<file path="src/rtl/id_ex_stage.sv">
// id_ex_stage: decode-to-execute pipeline register with load-use bubble insertion, stall, flush
// and saturating bubble/flush counters.
module id_ex_stage #(
    parameter int DATA_W = 16,
    parameter int RA_W   = 3,
    parameter int PC_W   = 16,
    parameter int CNT_W  = 16
) (
    input  logic              clk,
    input  logic              reset,
    input  logic              id_valid,
    input  logic [9:0]        id_ctrl,
    input  logic [PC_W-1:0]   id_pc,
    input  logic [DATA_W-1:0] id_rs_data,
    input  logic [DATA_W-1:0] id_rt_data,
    input  logic [DATA_W-1:0] id_imm,
    input  logic [RA_W-1:0]   id_rs_addr,
    input  logic [RA_W-1:0]   id_rt_addr,
    input  logic [RA_W-1:0]   id_rd_addr,
    input  logic              ex_stall,
    input  logic              flush,
    output logic              ex_valid,
    output logic [9:0]        ex_ctrl,
    output logic [PC_W-1:0]   ex_pc,
    output logic [DATA_W-1:0] ex_rs_data,
    output logic [DATA_W-1:0] ex_rt_data,
    output logic [DATA_W-1:0] ex_imm,
    output logic [RA_W-1:0]   ex_rs_addr,
    output logic [RA_W-1:0]   ex_rt_addr,
    output logic [RA_W-1:0]   ex_rd_addr,
    output logic              id_hold,
    output logic [CNT_W-1:0]  bubble_cnt,
    output logic [CNT_W-1:0]  flush_cnt
);
    logic ex_load, match, hazard, kill;
    assign ex_load = ex_valid & ex_ctrl[1] & ex_ctrl[0] & ~ex_ctrl[4];
    // register 0 is hardwired, so a zero destination can never create a dependency
    assign match   = (ex_rd_addr != '0) & ((id_rs_addr == ex_rd_addr) | (id_rt_addr == ex_rd_addr));
    assign hazard  = id_valid & ex_load & match & ~flush;
    assign id_hold = hazard | ex_stall;
    assign kill    = reset | flush | (~ex_stall & hazard);
    always_ff @(posedge clk) begin
        if (kill) begin
            ex_valid   <= 1'b0;
            ex_ctrl    <= '0;
            ex_pc      <= '0;
            ex_rs_data <= '0;
            ex_rt_data <= '0;
            ex_imm     <= '0;
            ex_rs_addr <= '0;
            ex_rt_addr <= '0;
            ex_rd_addr <= '0;
        end else if (!ex_stall) begin
            ex_valid   <= id_valid;
            ex_ctrl    <= id_valid ? id_ctrl : '0;
            ex_pc      <= id_pc;
            ex_rs_data <= id_rs_data;
            ex_rt_data <= id_rt_data;
            ex_imm     <= id_imm;
            ex_rs_addr <= id_rs_addr;
            ex_rt_addr <= id_rt_addr;
            ex_rd_addr <= id_rd_addr;
        end
    end
    always_ff @(posedge clk) begin
        if (reset) begin
            bubble_cnt <= '0;
            flush_cnt  <= '0;
        end else begin
            if (flush && id_valid && !(&flush_cnt))
                flush_cnt <= flush_cnt + CNT_W'(1);
            if (hazard && !ex_stall && !(&bubble_cnt))
                bubble_cnt <= bubble_cnt + CNT_W'(1);
        end
    end
endmodule

</file>
<file path="config.mk">
export PLATFORM = ihp-sg13g2
export DESIGN_NAME = id_ex_stage
export DESIGN_NICKNAME = d
export VERILOG_FILES = /design/src/rtl/id_ex_stage.sv
export SDC_FILE = /design/constraint.sdc
export NUM_CORES = 1
export LEC_CHECK = 0
export BUFFER_PORTS_ARGS = -buffer_cell sg13g2_buf_2
export CAP_MARGIN = 20
export CORE_AREA = 30 30 185 188
export DETAILED_ROUTE_END_ITERATION = 8
export DIE_AREA = 0 0 215 218
export PLACE_DENSITY = 0.68
export SLEW_MARGIN = 15
export SYNTH_ARGS = -nofsm -noshare
export SYNTH_HDL_FRONTEND = slang
export SYNTH_SLANG_ARGS = --single-unit
export TNS_END_PERCENT = 5
</file>
<file path="constraint.sdc">
create_clock -name clk -period 4.6 [get_ports clk]
set_clock_uncertainty 0.2 [all_clocks]
set_input_delay 0.23 -clock clk [delete_from_list [all_inputs] [get_ports clk]]
set_output_delay 0.23 -clock clk [all_outputs]
set_load 0.01 [all_outputs]
</file>
* After elaboration in Yosys (flattened, before gate mapping)
Index checks and enable logic that the tools add are counted.
Cells by class: equality and inequality tests 2, muxes and demuxes 1, add/subtract/negate cells 2, bitwise operators 15, reductions and logical operators 10
Operators by type and width (count):
- $add A16 B1 Y16 const B | 2
- $reduce_and A16 Y1 | 2
- $mux W10 | 1
- $and A1 B1 Y1 | 8
- $eq A3 B3 Y1 | 2
- $logic_and A1 B1 Y1 | 4
- $or A1 B1 Y1 | 4
- $logic_not A1 Y1 | 3
- $not A1 Y1 | 3
- $reduce_bool A3 Y1 | 1
Storage, ports and cells: output and inout port bits 117, logic and storage cells 41, input port bits 88, flip-flop bits (word level) 116

* Depth between registers and ports, before layout
Gate-level depths: netlist of the first run.
depth after elaboration 8, depth in mapped cells 8, gate-level depth less buffers 5

* Worst setup path after synthesis of the first run
OpenSTA, ideal clock, no wires.
kind register to register, start register bubble_cnt[0], end register bubble_cnt[11], path slack 3095 ps, data arrival time 1183 ps, path buffers 2, library setup time 122 ps, clock period less this slack 1505 ps, stages on the path, launching flop included 8, data required time 4278 ps, cell sequence dfrbpq_1 and4_2 and2_2 buf_8 and4_1 buf_8 and4_1 mux2_1
Between the ends: cells in the longest elaborated chain, start to end 3, elaborated cells between the ends (all ways) 4, classes of those cells 1 x add/sub; 3 x reduce/logical
RTL lines:
- from (decl) | RTL line 32 | output logic [CNT_W-1:0] bubble_cnt,
- from (signal assigned) | RTL line 73 | bubble_cnt <= bubble_cnt + CNT_W'(1);
- branches (longest 3 deep; another with $add A16 B1 Y16)
Several ways; the timed one is not identified. A chain may end at the register's enable or synchronous reset.

* Worst setup path after layout of the first run
start input port id_valid, end register ex_pc[9]
Between the ends: cells in the longest elaborated chain, start to end 5
RTL lines:
- from (decl) | RTL line 11 | input logic id_valid,
- $and A1 B1 Y1 (3 in series) | RTL line 39 | assign hazard = id_valid & ex_load & match & ~flush;
- $and A1 B1 Y1 | RTL line 41 | assign kill = reset | flush | (~ex_stall & hazard);
- $or A1 B1 Y1 | RTL line 41
- to (signal assigned) | RTL line 56 | ex_pc <= id_pc;
- to (decl) | RTL line 24 | output logic [PC_W-1:0] ex_pc,
Every way passes these cells.

==> results.txt, run 1 <==
The setup slack of the most critical reg-to-reg path came out at 2600 ps. Counting along the longest clock path gives a buffer depth of 3. The die covers 46,900 um2. For the finished layout, the period the worst path requires is 2060 ps. For the worst-skew pair, the clock arrives at the later sink with an insertion delay of 370 ps.

The area inside the core boundary was 24,000 um2. The tools report the count of vias placed by the detailed router as 5,237. The logs give 5680 um2 for the storage element area and 20.8 mm for the HPWL reported at the end of detailed placement.

The finished cells cover 15,400 um2. The tools report the remaining number of nets flagged by the antenna check after routing as 0. The logs give 1 for the total number of yosys warnings and 0 for the number of antenna violations at the first check in global routing. Tap insertion was completed with 0 tapcells.

The path class of the tightest hold or removal check is input pin to flop. Summed over all cells, the static leakage comes to 0.654 uW. The layout-stage area growth over the synthesis result came out at 56.1%.

In this run the critical register-to-register path is launched from ex_rd_addr[2]$_SDFFE_PP0N_. At the pin with the least slew margin, the transition time is 597 ps. After detailed routing, the number of vias per cell comes to 5.06.

The maximum net fanout on the critical path works out to 8. The start point of the critical path was id_valid. After global routing the overflow that remains totals 0. Summing every instance area after synthesis gives 9890 um2.

The share of the clock period used by the worst path after layout came out at 44.8%. In this run the count of I/O pins placed on the die edge is 205. For the via count of the first global-routing pass, the log shows 5,470. The cell sitting at the root of the clock tree is a sg13g2_buf_8.

The initial utilization of the core area, before any placement, comes to 41.3%. The clock drives 116 sinks. Synthesis instantiated 33 different standard cells from the library.

The tools report the endpoint of the worst register-to-register path as ex_pc[9]$_SDFFE_PP0N_. The count of hold buffers inserted by post-cts repair was 89. The startpoint identified for the worst hold timing path is ex_stall. For this block, the routed nets add up to 27.9 mm of wire. STA puts the critical path data arrival time at 2100 ps. Buffers added to address setup during post-CTS repair amount to 0. Entering global routing, the biggest net connects 17 pins. Of the cells placed in the final design, the portion with a size suffix greater than 1 is 24.8%. The worst reg-to-reg path cell count was 9. Row generation in the floorplan step produced 41 rows.

The layout filler cell count was 1,200. The first TritonRoute pass finished after 4 iterations. Across every metal layer, demand over resource in global routing totals 7.92%.

The run finished, with violations left. After synthesis, the mean cell area works out to 17.6 um2. The accumulated negative setup slack was 0 ps.

The tool flagged a number of max-cap violations equal to 0. The area of combinational cells with multiple inputs came out at 3630 um2. The critical path ends at ex_pc[9]$_SDFFE_PP0N_. Dividing the detail-routed wire length by the instance count gives 27.0 um. Synthesis produced a netlist whose cell count is 561.

Endpoint required time on the critical path: 4640 ps. Setup repair after global routing left no endpoint under its margin. Measured against its own limit, the worst slew margin works out to 76.2%. In this run the tool buffered the top-level ports with 204 buffer cells. The highest ir drop seen on vdd was 0.00288 V. Sequential elements use 57.4% of the synthesized area. After detailed routing, the number of remaining DRC violations is 0. The max-fanout violation count was 1; the placed cell area was 12,400 um2. The critical path startpoint category was an input pin. The congestion estimate from routability-driven global placement came to 0.595. Based on the critical path, the design can be clocked at up to 485 MHz.

The horizontal die dimension works out to 215 um. The final reports fail on fanout limit. The antenna diode instance count is 0. The die outline height is 218 um.

The critical path start-end classification is input pin to flop. The first global-routing pass estimated 40.8 mm of wire. The number of CTS-inserted buffers was 49; the number of storage elements in the synthesis netlist was 116. The number of violations reported at the end of detailed-routing iteration 0 is 333. The critical path capture point type was a flop.

After clock tree synthesis, the clock-pin slew on the worst setup and hold paths is 20 ps. TritonCTS built the clock tree. The final max-slew violation count is 0. The post-cts gate resize count is 0, and the number of hold violations in the final report is 0. Dividing total power by cell area gives a power density of 195 nW/um2.

The setup violation total in the final timing report is 0. After the last flow step, the layout net total stands at 1,114. The H-tree generated during clock tree synthesis spans 5 levels.
-- power by group --
group / switching [uW] / internal, uW / total, uW
clock network: 392 / 1040 / 1430
registers: 8.62 / 1390 / 1400
logic: 80.7 / 91.5 / 172
-- cells in the final DEF, fill, tap and decap left out, types with 7 or more instances in the layout --
| cell | instances |
|---|---|
| sg13g2_nor2_1 | 104 |
| sg13g2_and4_1 | 7 |
| sg13g2_and2_1 | 79 |
| sg13g2_buf_2 | 204 |
| sg13g2_a21oi_1 | 91 |
| sg13g2_nand3_1 | 15 |
| sg13g2_nand2_1 | 7 |
| sg13g2_buf_16 | 16 |
| sg13g2_dlygate4sd3_1 | 89 |
| sg13g2_buf_1 | 44 |
| sg13g2_a21o_1 | 7 |
| sg13g2_xnor2_1 | 14 |
| sg13g2_a22oi_1 | 10 |
| sg13g2_tiehi | 116 |
| sg13g2_nand4_1 | 11 |
| sg13g2_dfrbpq_1 | 116 |
| sg13g2_buf_8 | 33 |
| sg13g2_inv_1 | 29 |
| sg13g2_nor3_1 | 7 |
-- critical path, stage by stage --
cell and delay (ps):
sg13g2_dlygate4sd3_1 360, sg13g2_buf_2 100, sg13g2_and4_1 190, sg13g2_nand3_1 110
sg13g2_a21oi_2 100, sg13g2_a21o_1 190, sg13g2_buf_1 180, sg13g2_buf_1 190
sg13g2_buf_1 180, sg13g2_buf_1 190, sg13g2_nor2_1 90
-- worst min-delay path by stage --
stage,end,depth (start not counted)
after floorplan,flush_cnt[15]$_SDFFE_PP0P_,2
after global placement,flush_cnt[15]$_SDFFE_PP0P_,2
after detailed placement,flush_cnt[15]$_SDFFE_PP0P_,2
after CTS,ex_valid$_SDFFE_PP0N_,4
after global routing,ex_valid$_SDFFE_PP0N_,4
final,ex_valid$_SDFFE_PP0N_,4
-- per-stage QoR --
step                power (uW)  cells  utilization, %  worst slack, ps  hold slack, ps
CTS                       3020   1036            64.5             2560            44.0
detailed placement        1530    886            51.8             2570             105
finish                    3000   1036            64.5             2540            62.1
floorplan                 1480    676               -             3100             105
global placement          1530    886            51.8             2600             107
global route              3100   1036            64.5             2400            57.9
-- Yosys cell counts --
master	number	share of area [%]
sg13g2_inv_1	17	0.94
sg13g2_and2_2	1	0.11
sg13g2_nand2_1	7	0.51
sg13g2_and3_1	3	0.39
sg13g2_a221oi_1	4	0.59
sg13g2_a21oi_2	1	0.15
sg13g2_nand3b_1	1	0.13
sg13g2_tiehi	1	0.073
sg13g2_nand4_1	11	1.2
sg13g2_nor4_1	1	0.11
sg13g2_buf_2	3	0.28
sg13g2_nand3_1	15	1.4
sg13g2_a21o_1	7	0.90
sg13g2_buf_8	8	1.9
sg13g2_and4_2	1	0.17
sg13g2_and4_1	7	1.0
sg13g2_buf_4	4	0.59
sg13g2_dfrbpq_1	116	57
sg13g2_a21oi_1	91	8.3
sg13g2_and2_1	79	7.2
sg13g2_xnor2_1	14	2.1
sg13g2_or3_1	1	0.13
sg13g2_xor2_1	3	0.44
sg13g2_buf_16	1	0.46
sg13g2_nor2b_1	6	0.55
sg13g2_nor2_1	104	7.6
sg13g2_or2_1	6	0.55
sg13g2_nor3_2	1	0.17
sg13g2_nor3_1	7	0.64
sg13g2_buf_1	22	1.6
sg13g2_o21ai_1	3	0.28
sg13g2_a22oi_1	10	1.1
sg13g2_mux2_1	5	0.92
-- layer usage --
| metal | global-route usage (%) | vias up | routed length [um] | share of wire, % |
|---|---|---|---|---|
| Metal4 | 0.129 | 0 | 993 | 3.6 |
| Metal1 | - | 2799 | - | - |
| Metal3 | 12.3 | 105 | 12000 | 43 |
| Metal5 | 0 | - | 0 | 0 |
| Metal2 | 20.0 | 2333 | 14900 | 53 |
-- cell families (layout without fill, tap and decap cells) --
family	count (synthesis)	after routing	share of synthesized area, %
XOR/XNOR	17	17	2.49
multiplexers	5	5	0.917
other	1	116	0.0734
buffers and inverters	55	415	5.78
AO/OA/AOI/OAI	116	116	11.4
AND/OR/NAND/NOR	251	251	21.9
flip-flops	116	116	57.4
-- final cells by class --
class / instances / area share [%]
Clock buffer: 49 / 9.74
Clock inverter: 12 / 0.423
Inverter: 17 / 0.599
Multi-Input combinational cell: 389 / 23.5
Sequential cell: 116 / 36.8
Tie cell: 116 / 5.45
Timing Repair Buffer: 337 / 23.5
-- flip-flops by register name, summed over array words and instances (netlist names) --
name / count
ex_rt_addr: 3
flush_cnt: 16
ex_imm: 16
ex_ctrl: 10
ex_rd_addr: 3
ex_rt_data: 16
ex_valid: 1
ex_pc: 16
bubble_cnt: 16
ex_rs_addr: 3
ex_rs_data: 16
Power figures use the tool's default switching activity.
==> inputs of run 2 (changes only) <==
--- a/config.mk
+++ b/config.mk
@@ -10,7 +10,7 @@
 export CORE_AREA = 30 30 185 188
 export DETAILED_ROUTE_END_ITERATION = 8
 export DIE_AREA = 0 0 215 218
-export PLACE_DENSITY = 0.68
+export PLACE_DENSITY = 0.71
 export SLEW_MARGIN = 15
 export SYNTH_ARGS = -nofsm -noshare
 export SYNTH_HDL_FRONTEND = slang
==> constraint.sdc (replaced) <==
create_clock -name clk -period 1.7 [get_ports clk]
set_clock_uncertainty 0.2 [all_clocks]
set_input_delay 0.085 -clock clk [delete_from_list [all_inputs] [get_ports clk]]
set_output_delay 0.085 -clock clk [all_outputs]
set_load 0.01 [all_outputs]
==> results.txt, run 2 (synthesized netlist as in run 1, its figures left out) <==
The flow ran to the end, but the final reports show violations. The final reports fail on fanout limit. The tools report the beginning of the worst register-to-register path as ex_rd_addr[2]$_SDFFE_PP0N_.

Start point of the critical path: ex_rd_addr[2]$_SDFFE_PP0N_. The share of the clock period used by the worst path after layout works out to 93.2%. The logic depth of the worst path, buffers included works out to 6.

In this run the core area contains 41 standard-cell rows. The run gives 0 as the number of hold violations in the final report. For the net switching power, the log shows 1340 uW.

The remaining number of nets flagged by the antenna check after routing is 0, and the number of antenna violations at the first check in global routing is 0. Critical path start-end classification: flop to flop. The die covers 46,900 um2. Dividing total power by cell area gives a power density of 519 nW/um2. For this configuration, the core starts out at a cell density of 41.3%. In this run the standard cell core region covers 24,000 um2. Across all setup checks in the final design, the least slack found is 115 ps. STA puts the critical path data arrival time at 1630 ps.

The fraction of final layout cells with drive strength greater than 1 is 25.4%, and the max-fanout violation count is 1. For the post-route Metal2 wirelength, the log shows 15.4 mm. The critical path goes through xnor2_1 -> nand3_1 -> a21oi_2 -> a21o_1 -> nor2_1 -> dlygate4sd3_1. The boundary pin count came out at 205. The endpoint of the worst register-to-register path was ex_rd_addr[0]$_SDFFE_PP0N_. The final max-slew violation count came out at 0. Summed over all failing endpoints, the final setup total negative slack is 0 ps. Leaving out fill and tap cells, the most frequent cell in the layout is sg13g2_buf_2.

After detailed routing, the Metal4 layer carries 846 um of wire. For the worst slack at placement, the log shows 88.0 ps. The first global-routing pass estimated 41.1 mm of wire.

The tools report the number of detailed-routing iterations run before antenna repair as 4. The worst path in the final design needs a cycle of 1580 ps, including I/O delays and setup. Data on the critical path is required at its endpoint by 1750 ps. The final layout contains routed wiring with a total length of 27.9 mm. For this floorplan the total number of well-tap instances is 0.

Counting instances, the worst hold path has a depth of 3. After detailed routing, the number of vias per cell comes to 5.06. The library cells used most frequently in the layout, excluding fill and tap cells, are 211 x sg13g2_buf_2, 116 x sg13g2_dfrbpq_1, 116 x sg13g2_tiehi. Slew of the pin with the lowest slew margin: 277 ps. Sequential cells account for 46.4% of the total power. For this run, the slowest stage of the critical path takes 380 ps.

The clock network accounts for 47.6% of the total power. Cell at the root of the clock tree: sg13g2_buf_8. Kind of path behind the tightest hold check: input pin to flop.

In this run, CTS created clock tree buffers numbering 49. The worst-case headroom to the max-slew limit was 89.0%; the highest ir drop seen on vdd was 0.00483 V. Deepest level of the CTS H-tree: 5. TritonCTS built the clock tree.

Net switching is 16.4% of the power. Setup violations remaining at the end of the flow were counted as 0. The run gives 5,588 as the via count of the first global-routing pass. The internal power summed over all cells is 6850 uW.

Counting cells, the worst reg-to-reg path comes to 6. The later pin in the worst-skew pair is clocked with a latency of 370 ps. The per-cell routed wire length was 26.4 um; the layout-stage area growth over the synthesis result was 59.4%. The achievable clock frequency is 631 MHz.

The count of unresolved DRC violations after routing was 0; the maximum net fanout on the critical path was 6. The tools report the critical path capture point as ex_rd_addr[0]$_SDFFE_PP0N_. No sink is reached through more buffers than the 3 on the longest clock path.

In this run the vertical extent of the chip is 218 um. HPWL reported at the end of detailed placement: 20.5 mm. Critical path's top delay family: buffers and inverters.

In the detailed route, the total length drawn on Metal3 is 11.7 mm. The clock net in this run drives a total of 116 sinks. Routability-driven placement finished with a final weighted congestion of 0.579.

The tools report the critical path startpoint category as a flop. The detailed router finished its first iteration with 254 violations. The slowest stage of the critical path belongs to the cell sg13g2_dlygate4sd3_1.

The tool flagged a number of max-cap violations equal to 0. In this run the static leakage power is 0.647 uW. The routed layout has 5,354 vias. The horizontal die dimension was 215 um. Setup repair after global routing left no endpoint under its margin.

After clock tree synthesis, the clock-pin slew on the worst setup and hold paths is 30 ps. Global routing finished with a remaining overflow of 0. The quantity of I/O buffers inserted on ports is 204.

The worst setup path is captured at a flop. The power share of the combinational group came out at 6.0%. 0 antenna diodes ended up in the layout. The logs give 120 ps for the setup slack of the most critical reg-to-reg path and 7.89% for the global routing usage summed across all routing layers. The largest net degree at the start of global routing is 17, and the number of buffers and inverters on the critical path is 1. The net count of the finished layout is 1,137.
run 2: cell count changes in the layout (fill, tap and decap cells not counted), sizes merged:
| cell | change |
|---|---|
| buf | +14 |
| dlygate4sd3 | +9 |
run 2: final cells by class:
type	count	area, um2
Clock inverter	12	65.3
Tie cell	116	842
Timing Repair Buffer	360	3950
Fill cell	1156	8190
Sequential cell	116	5680
Inverter	17	92.5
Multi-Input combinational cell	389	3630
Clock buffer	49	1500
run 2: how the worst min path moves through the flow:
| stage | start | endpoint | slack [ps] |
|---|---|---|---|
| 2_1_floorplan | id_rd_addr[2] | ex_rd_addr[2]$_SDFFE_PP0N_ | 2 |
| 3_3_place_gp | reset | flush_cnt[2]$_SDFFE_PP0P_ | 50 |
| 3_5_place_dp | reset | flush_cnt[2]$_SDFFE_PP0P_ | 50 |
| 4_1_cts | reset | flush_cnt[2]$_SDFFE_PP0P_ | 20 |
| 5_1_grt | reset | flush_cnt[2]$_SDFFE_PP0P_ | 30 |
| 6_report | reset | flush_cnt[2]$_SDFFE_PP0P_ | 40 |
run 2: worst register-to-register path: cells and delay by family (launching register included):
family | cells | stage delay [ps]
buffers and inverters | 1 | 380
AOI/OAI and AO/OA | 2 | 320
DFF | 1 | 240
and+or+nand+nor | 2 | 210
xor gates and xnor gates | 1 | 130
run 2: per-stage QoR:
| step | std cells | hold WS [ps] | instance area (um2) | util (%) | total power (uW) |
|---|---|---|---|---|---|
| 6_report | 1059 | 41.7 | 15800 | 65.8 | 8190 |
| 5_1_grt | 1059 | 33.0 | 15800 | 65.8 | 8440 |
| 4_1_cts | 1057 | 23.0 | 15700 | 65.7 | 8210 |
| 3_3_place_gp | 898 | 54.8 | 12600 | 52.5 | 4160 |
| 3_5_place_dp | 898 | 51.0 | 12600 | 52.5 | 4160 |
| 2_1_floorplan | 676 | 1.57 | 10700 | - | 3990 |
run 2: power groups by stage:
stage,clock [uW],sequential (uW),combinational [uW]
2_1_floorplan,0,3830,166
3_3_place_gp,0,3820,335
3_5_place_dp,0,3820,338
4_1_cts,3940,3790,480
5_1_grt,4100,3800,535
6_report,3900,3800,492
run 2: timing repair:
item	4_1_cts	5_1_grt
gates resized for setup	0	0
hold buffers	98	0
hold endpoints to repair	110	0
setup endpoints to repair	0	4
setup buffers	0	2
run 2: per-layer routing:
layer	track usage, %	part of all wire [%]	up-vias
Metal3	12.0	42	109
Metal4	0.295	3.0	0
Metal1	-	-	2846
Metal5	0	0	-
Metal2	20.0	55	2399
==> inputs of run 3 (changes only) <==
==> config.mk (replaced) <==
export PLATFORM = ihp-sg13g2
export DESIGN_NAME = id_ex_stage
export DESIGN_NICKNAME = d
export VERILOG_FILES = /design/src/rtl/id_ex_stage.sv
export SDC_FILE = /design/constraint.sdc
export NUM_CORES = 1
export LEC_CHECK = 0
export CAP_MARGIN = 20
export CORE_AREA = 20 20 175 178
export DETAILED_ROUTE_END_ITERATION = 8
export DIE_AREA = 0 0 195 198
export DONT_BUFFER_PORTS = 1
export SYNTH_ARGS = -nofsm -noshare
export SYNTH_HDL_FRONTEND = slang
export SYNTH_SLANG_ARGS = --single-unit
export TNS_END_PERCENT = 5
==> results.txt, run 3 (synthesized netlist as in run 1, its figures left out) <==
The final worst hold slack was -89.8 ps. In the layout the commonest cells are 169 x sg13g2_dlygate4sd3_1, 116 x sg13g2_tiehi, 115 x sg13g2_dfrbpq_1. The number of placed instances, taps included, is 682.

The run finished, with violations left. The number of detailed-routing iterations run before antenna repair is 4. The quantity of I/O buffers inserted on ports was 0; the worst slack at placement was 45.5 ps. In this run the horizontal extent of the chip is 195 um. The critical path goes through xnor2_1 -> nand3_1 -> buf_4 -> a21oi_2 -> a21o_1 -> buf_8 -> buf_2 -> buf_2 -> nor2_1.

For the worst-skew pair, the clock arrives at the later sink with an insertion delay of 370 ps. The worst path uses 94.0% of the clock period. The via density per instance was 5.65; the area of combinational cells with multiple inputs was 3630 um2. Commonest non-fill, non-tap cell in the layout: sg13g2_dlygate4sd3_1. IR analysis of the VDD net gives a maximum drop of 0.00638 V. The dominant cell type by count on the critical path is sg13g2_buf_2. For this design the ratio of total power to cell area is 548 nW/um2. The run gives 5680 um2 as the storage element area. 0 antenna diodes ended up in the layout.

The global routing usage summed across all routing layers was 9.20%. In this run the vertical extent of the chip is 198 um. The tools report the global placer's final weighted congestion as 0.605. By startpoint and endpoint, the worst setup path is classified as flop to flop. Via count of the first global-routing pass: 5,104.

The largest single stage delay on the critical path is 270 ps. The initialized floorplan defines 41 standard-cell rows. The flow inserted 0 tap cells.

The worst hold path belongs to the class input pin to flop. The logs give 15,000 um2 for the final cell area excluding filler cells and 0 for the count of maximum capacitance violations. The net count of the finished layout is 996. STA classifies the critical path endpoint as a flop. The first global-routing pass estimated 39.8 mm of wire.

Summed over all layers, the global routing overflow is 0. Detailed placement ended at an HPWL of 17.1 mm. The worst setup path is launched from a flop. The deepest level of the CTS H-tree is 5, and the endpoint required time on the critical path is 1740 ps. Setup violations remaining at the end of the flow were counted as 0. For the area inside the core boundary, the log shows 24,000 um2.

Dividing the detail-routed wire length by the instance count gives 30.0 um. The run gives 101 ps as the slack of the critical path. Summed over all layers, the routed wires come to 27.5 mm. Static timing analysis puts the maximum clock frequency at 626 MHz. In this run the static leakage power is 0.697 uW. The effective utilization at floorplan was 41.3%. The tools report the number of hold violations in the final report as 2. Critical path data arrival time: 1640 ps. After detailed placement, the total cell area comes to 10,600 um2. The logs give 1 for the max-fanout violation count and 88 for the largest net degree at the start of global routing.

The number of sinks handled by clock tree synthesis is 116, and the number of CTS-inserted buffers is 49. The layout has 1,125 filler cells. The logs give 89.5% for the worst-case headroom to the max-slew limit and 0 for the final max-slew violation count. TritonCTS built the clock tree. At the pin with the least slew margin, the transition time is 262 ps. Once detail routing completed, the nets flagged for antenna violations numbered 0. The floorplan step defined a die boundary enclosing 38,600 um2. The checks that failed: hold timing, fanout limit. The boundary pin count was 205.

After clock tree synthesis, the clock-pin slew on the worst setup and hold paths is 30 ps. The largest buffer count on any clock path is 3, and the maximum net fanout on the critical path is 8. After detailed routing, the number of remaining DRC violations is 0. Number of antenna violations at the first check in global routing: 0. For this block, the initial DRC count from the detailed router was 347. The detailed router placed 5,191 vias in this run. Of the cells placed in the final design, the portion with a size suffix greater than 1 is 7.41%.

The clock period could shrink to 1600 ps. Clock tree synthesis selected as its root buffer the cell sg13g2_buf_8. The non-filler instance count after layout is 918. The cell type of the slowest stage on the worst timing path is sg13g2_dfrbpq_1.

From synthesis to final layout, the design area changed by 51.6%.
run 3: cell types whose count changed in the layout (fill, tap and decap cells not counted), sizes merged:
cell / before / now
buf: 311 / 99
dlygate4sd3: 98 / 169
run 3: layout make-up:
class                   count  share of cell area [%]
flip-flops and latches    116                    37.9
multi-input cells         389                    24.2
repair buffers            219                    21.2
clock buffers              49                    10.0
tie cells                 116                    5.61
inverters                  17                   0.617
clock inverters            12                   0.436
run 3: metrics by stage:
stage	power (uW)	TNS, ps	utilization (%)
after floorplan	3990	0	-
after global placement	4010	0	44.3
after detailed placement	4020	0	44.3
after CTS	8170	0	61.1
after global routing	8450	-103	62.6
final	8220	0	62.6
run 3: worst paths after layout:
kind | startpoint | endpoint | slack [ps] | cells after the start
max | ex_rd_addr[1]$_SDFFE_PP0N_ | ex_pc[11]$_SDFFE_PP0N_ | 100 | 9
min | ex_stall | ex_valid$_SDFFE_PP0N_ | -90 | 4
max reg2reg | ex_rd_addr[1]$_SDFFE_PP0N_ | ex_pc[11]$_SDFFE_PP0N_ | 100 | 9
min reg2reg | flush_cnt[15]$_SDFFE_PP0P_ | flush_cnt[15]$_SDFFE_PP0P_ | 150 | 2
run 3: where the power goes:
part           switching, uW  internal [uW]  total (uW)
registers               46.9           3770        3820
logic                    179            288         467
clock network           1130           2800        3930
run 3: critical path: cells and delay by family, from the launching register on:
| family | cells | cell delay [ps] |
|---|---|---|
| simple gates | 2 | 170 |
| buf+inv | 4 | 430 |
| xor+xnor | 1 | 130 |
| flops | 1 | 270 |
| compound gates | 2 | 260 |
run 3: repair_timing:
action / 4_1_cts / 5_1_grt
endpoints found under the setup margin: 0 / 59
gates resized for setup: 0 / 3
hold endpoints to repair: 116 / 12
setup buffers: 0 / 1
hold buffers: 150 / 19
run 3: routing by layer:
metal,vias up,GRT usage [%],wire length (um)
Metal2,2475,25.1,15800
Metal3,148,13.2,10900
Metal5,-,0,0
Metal4,0,0.0698,773
Metal1,2568,-,-
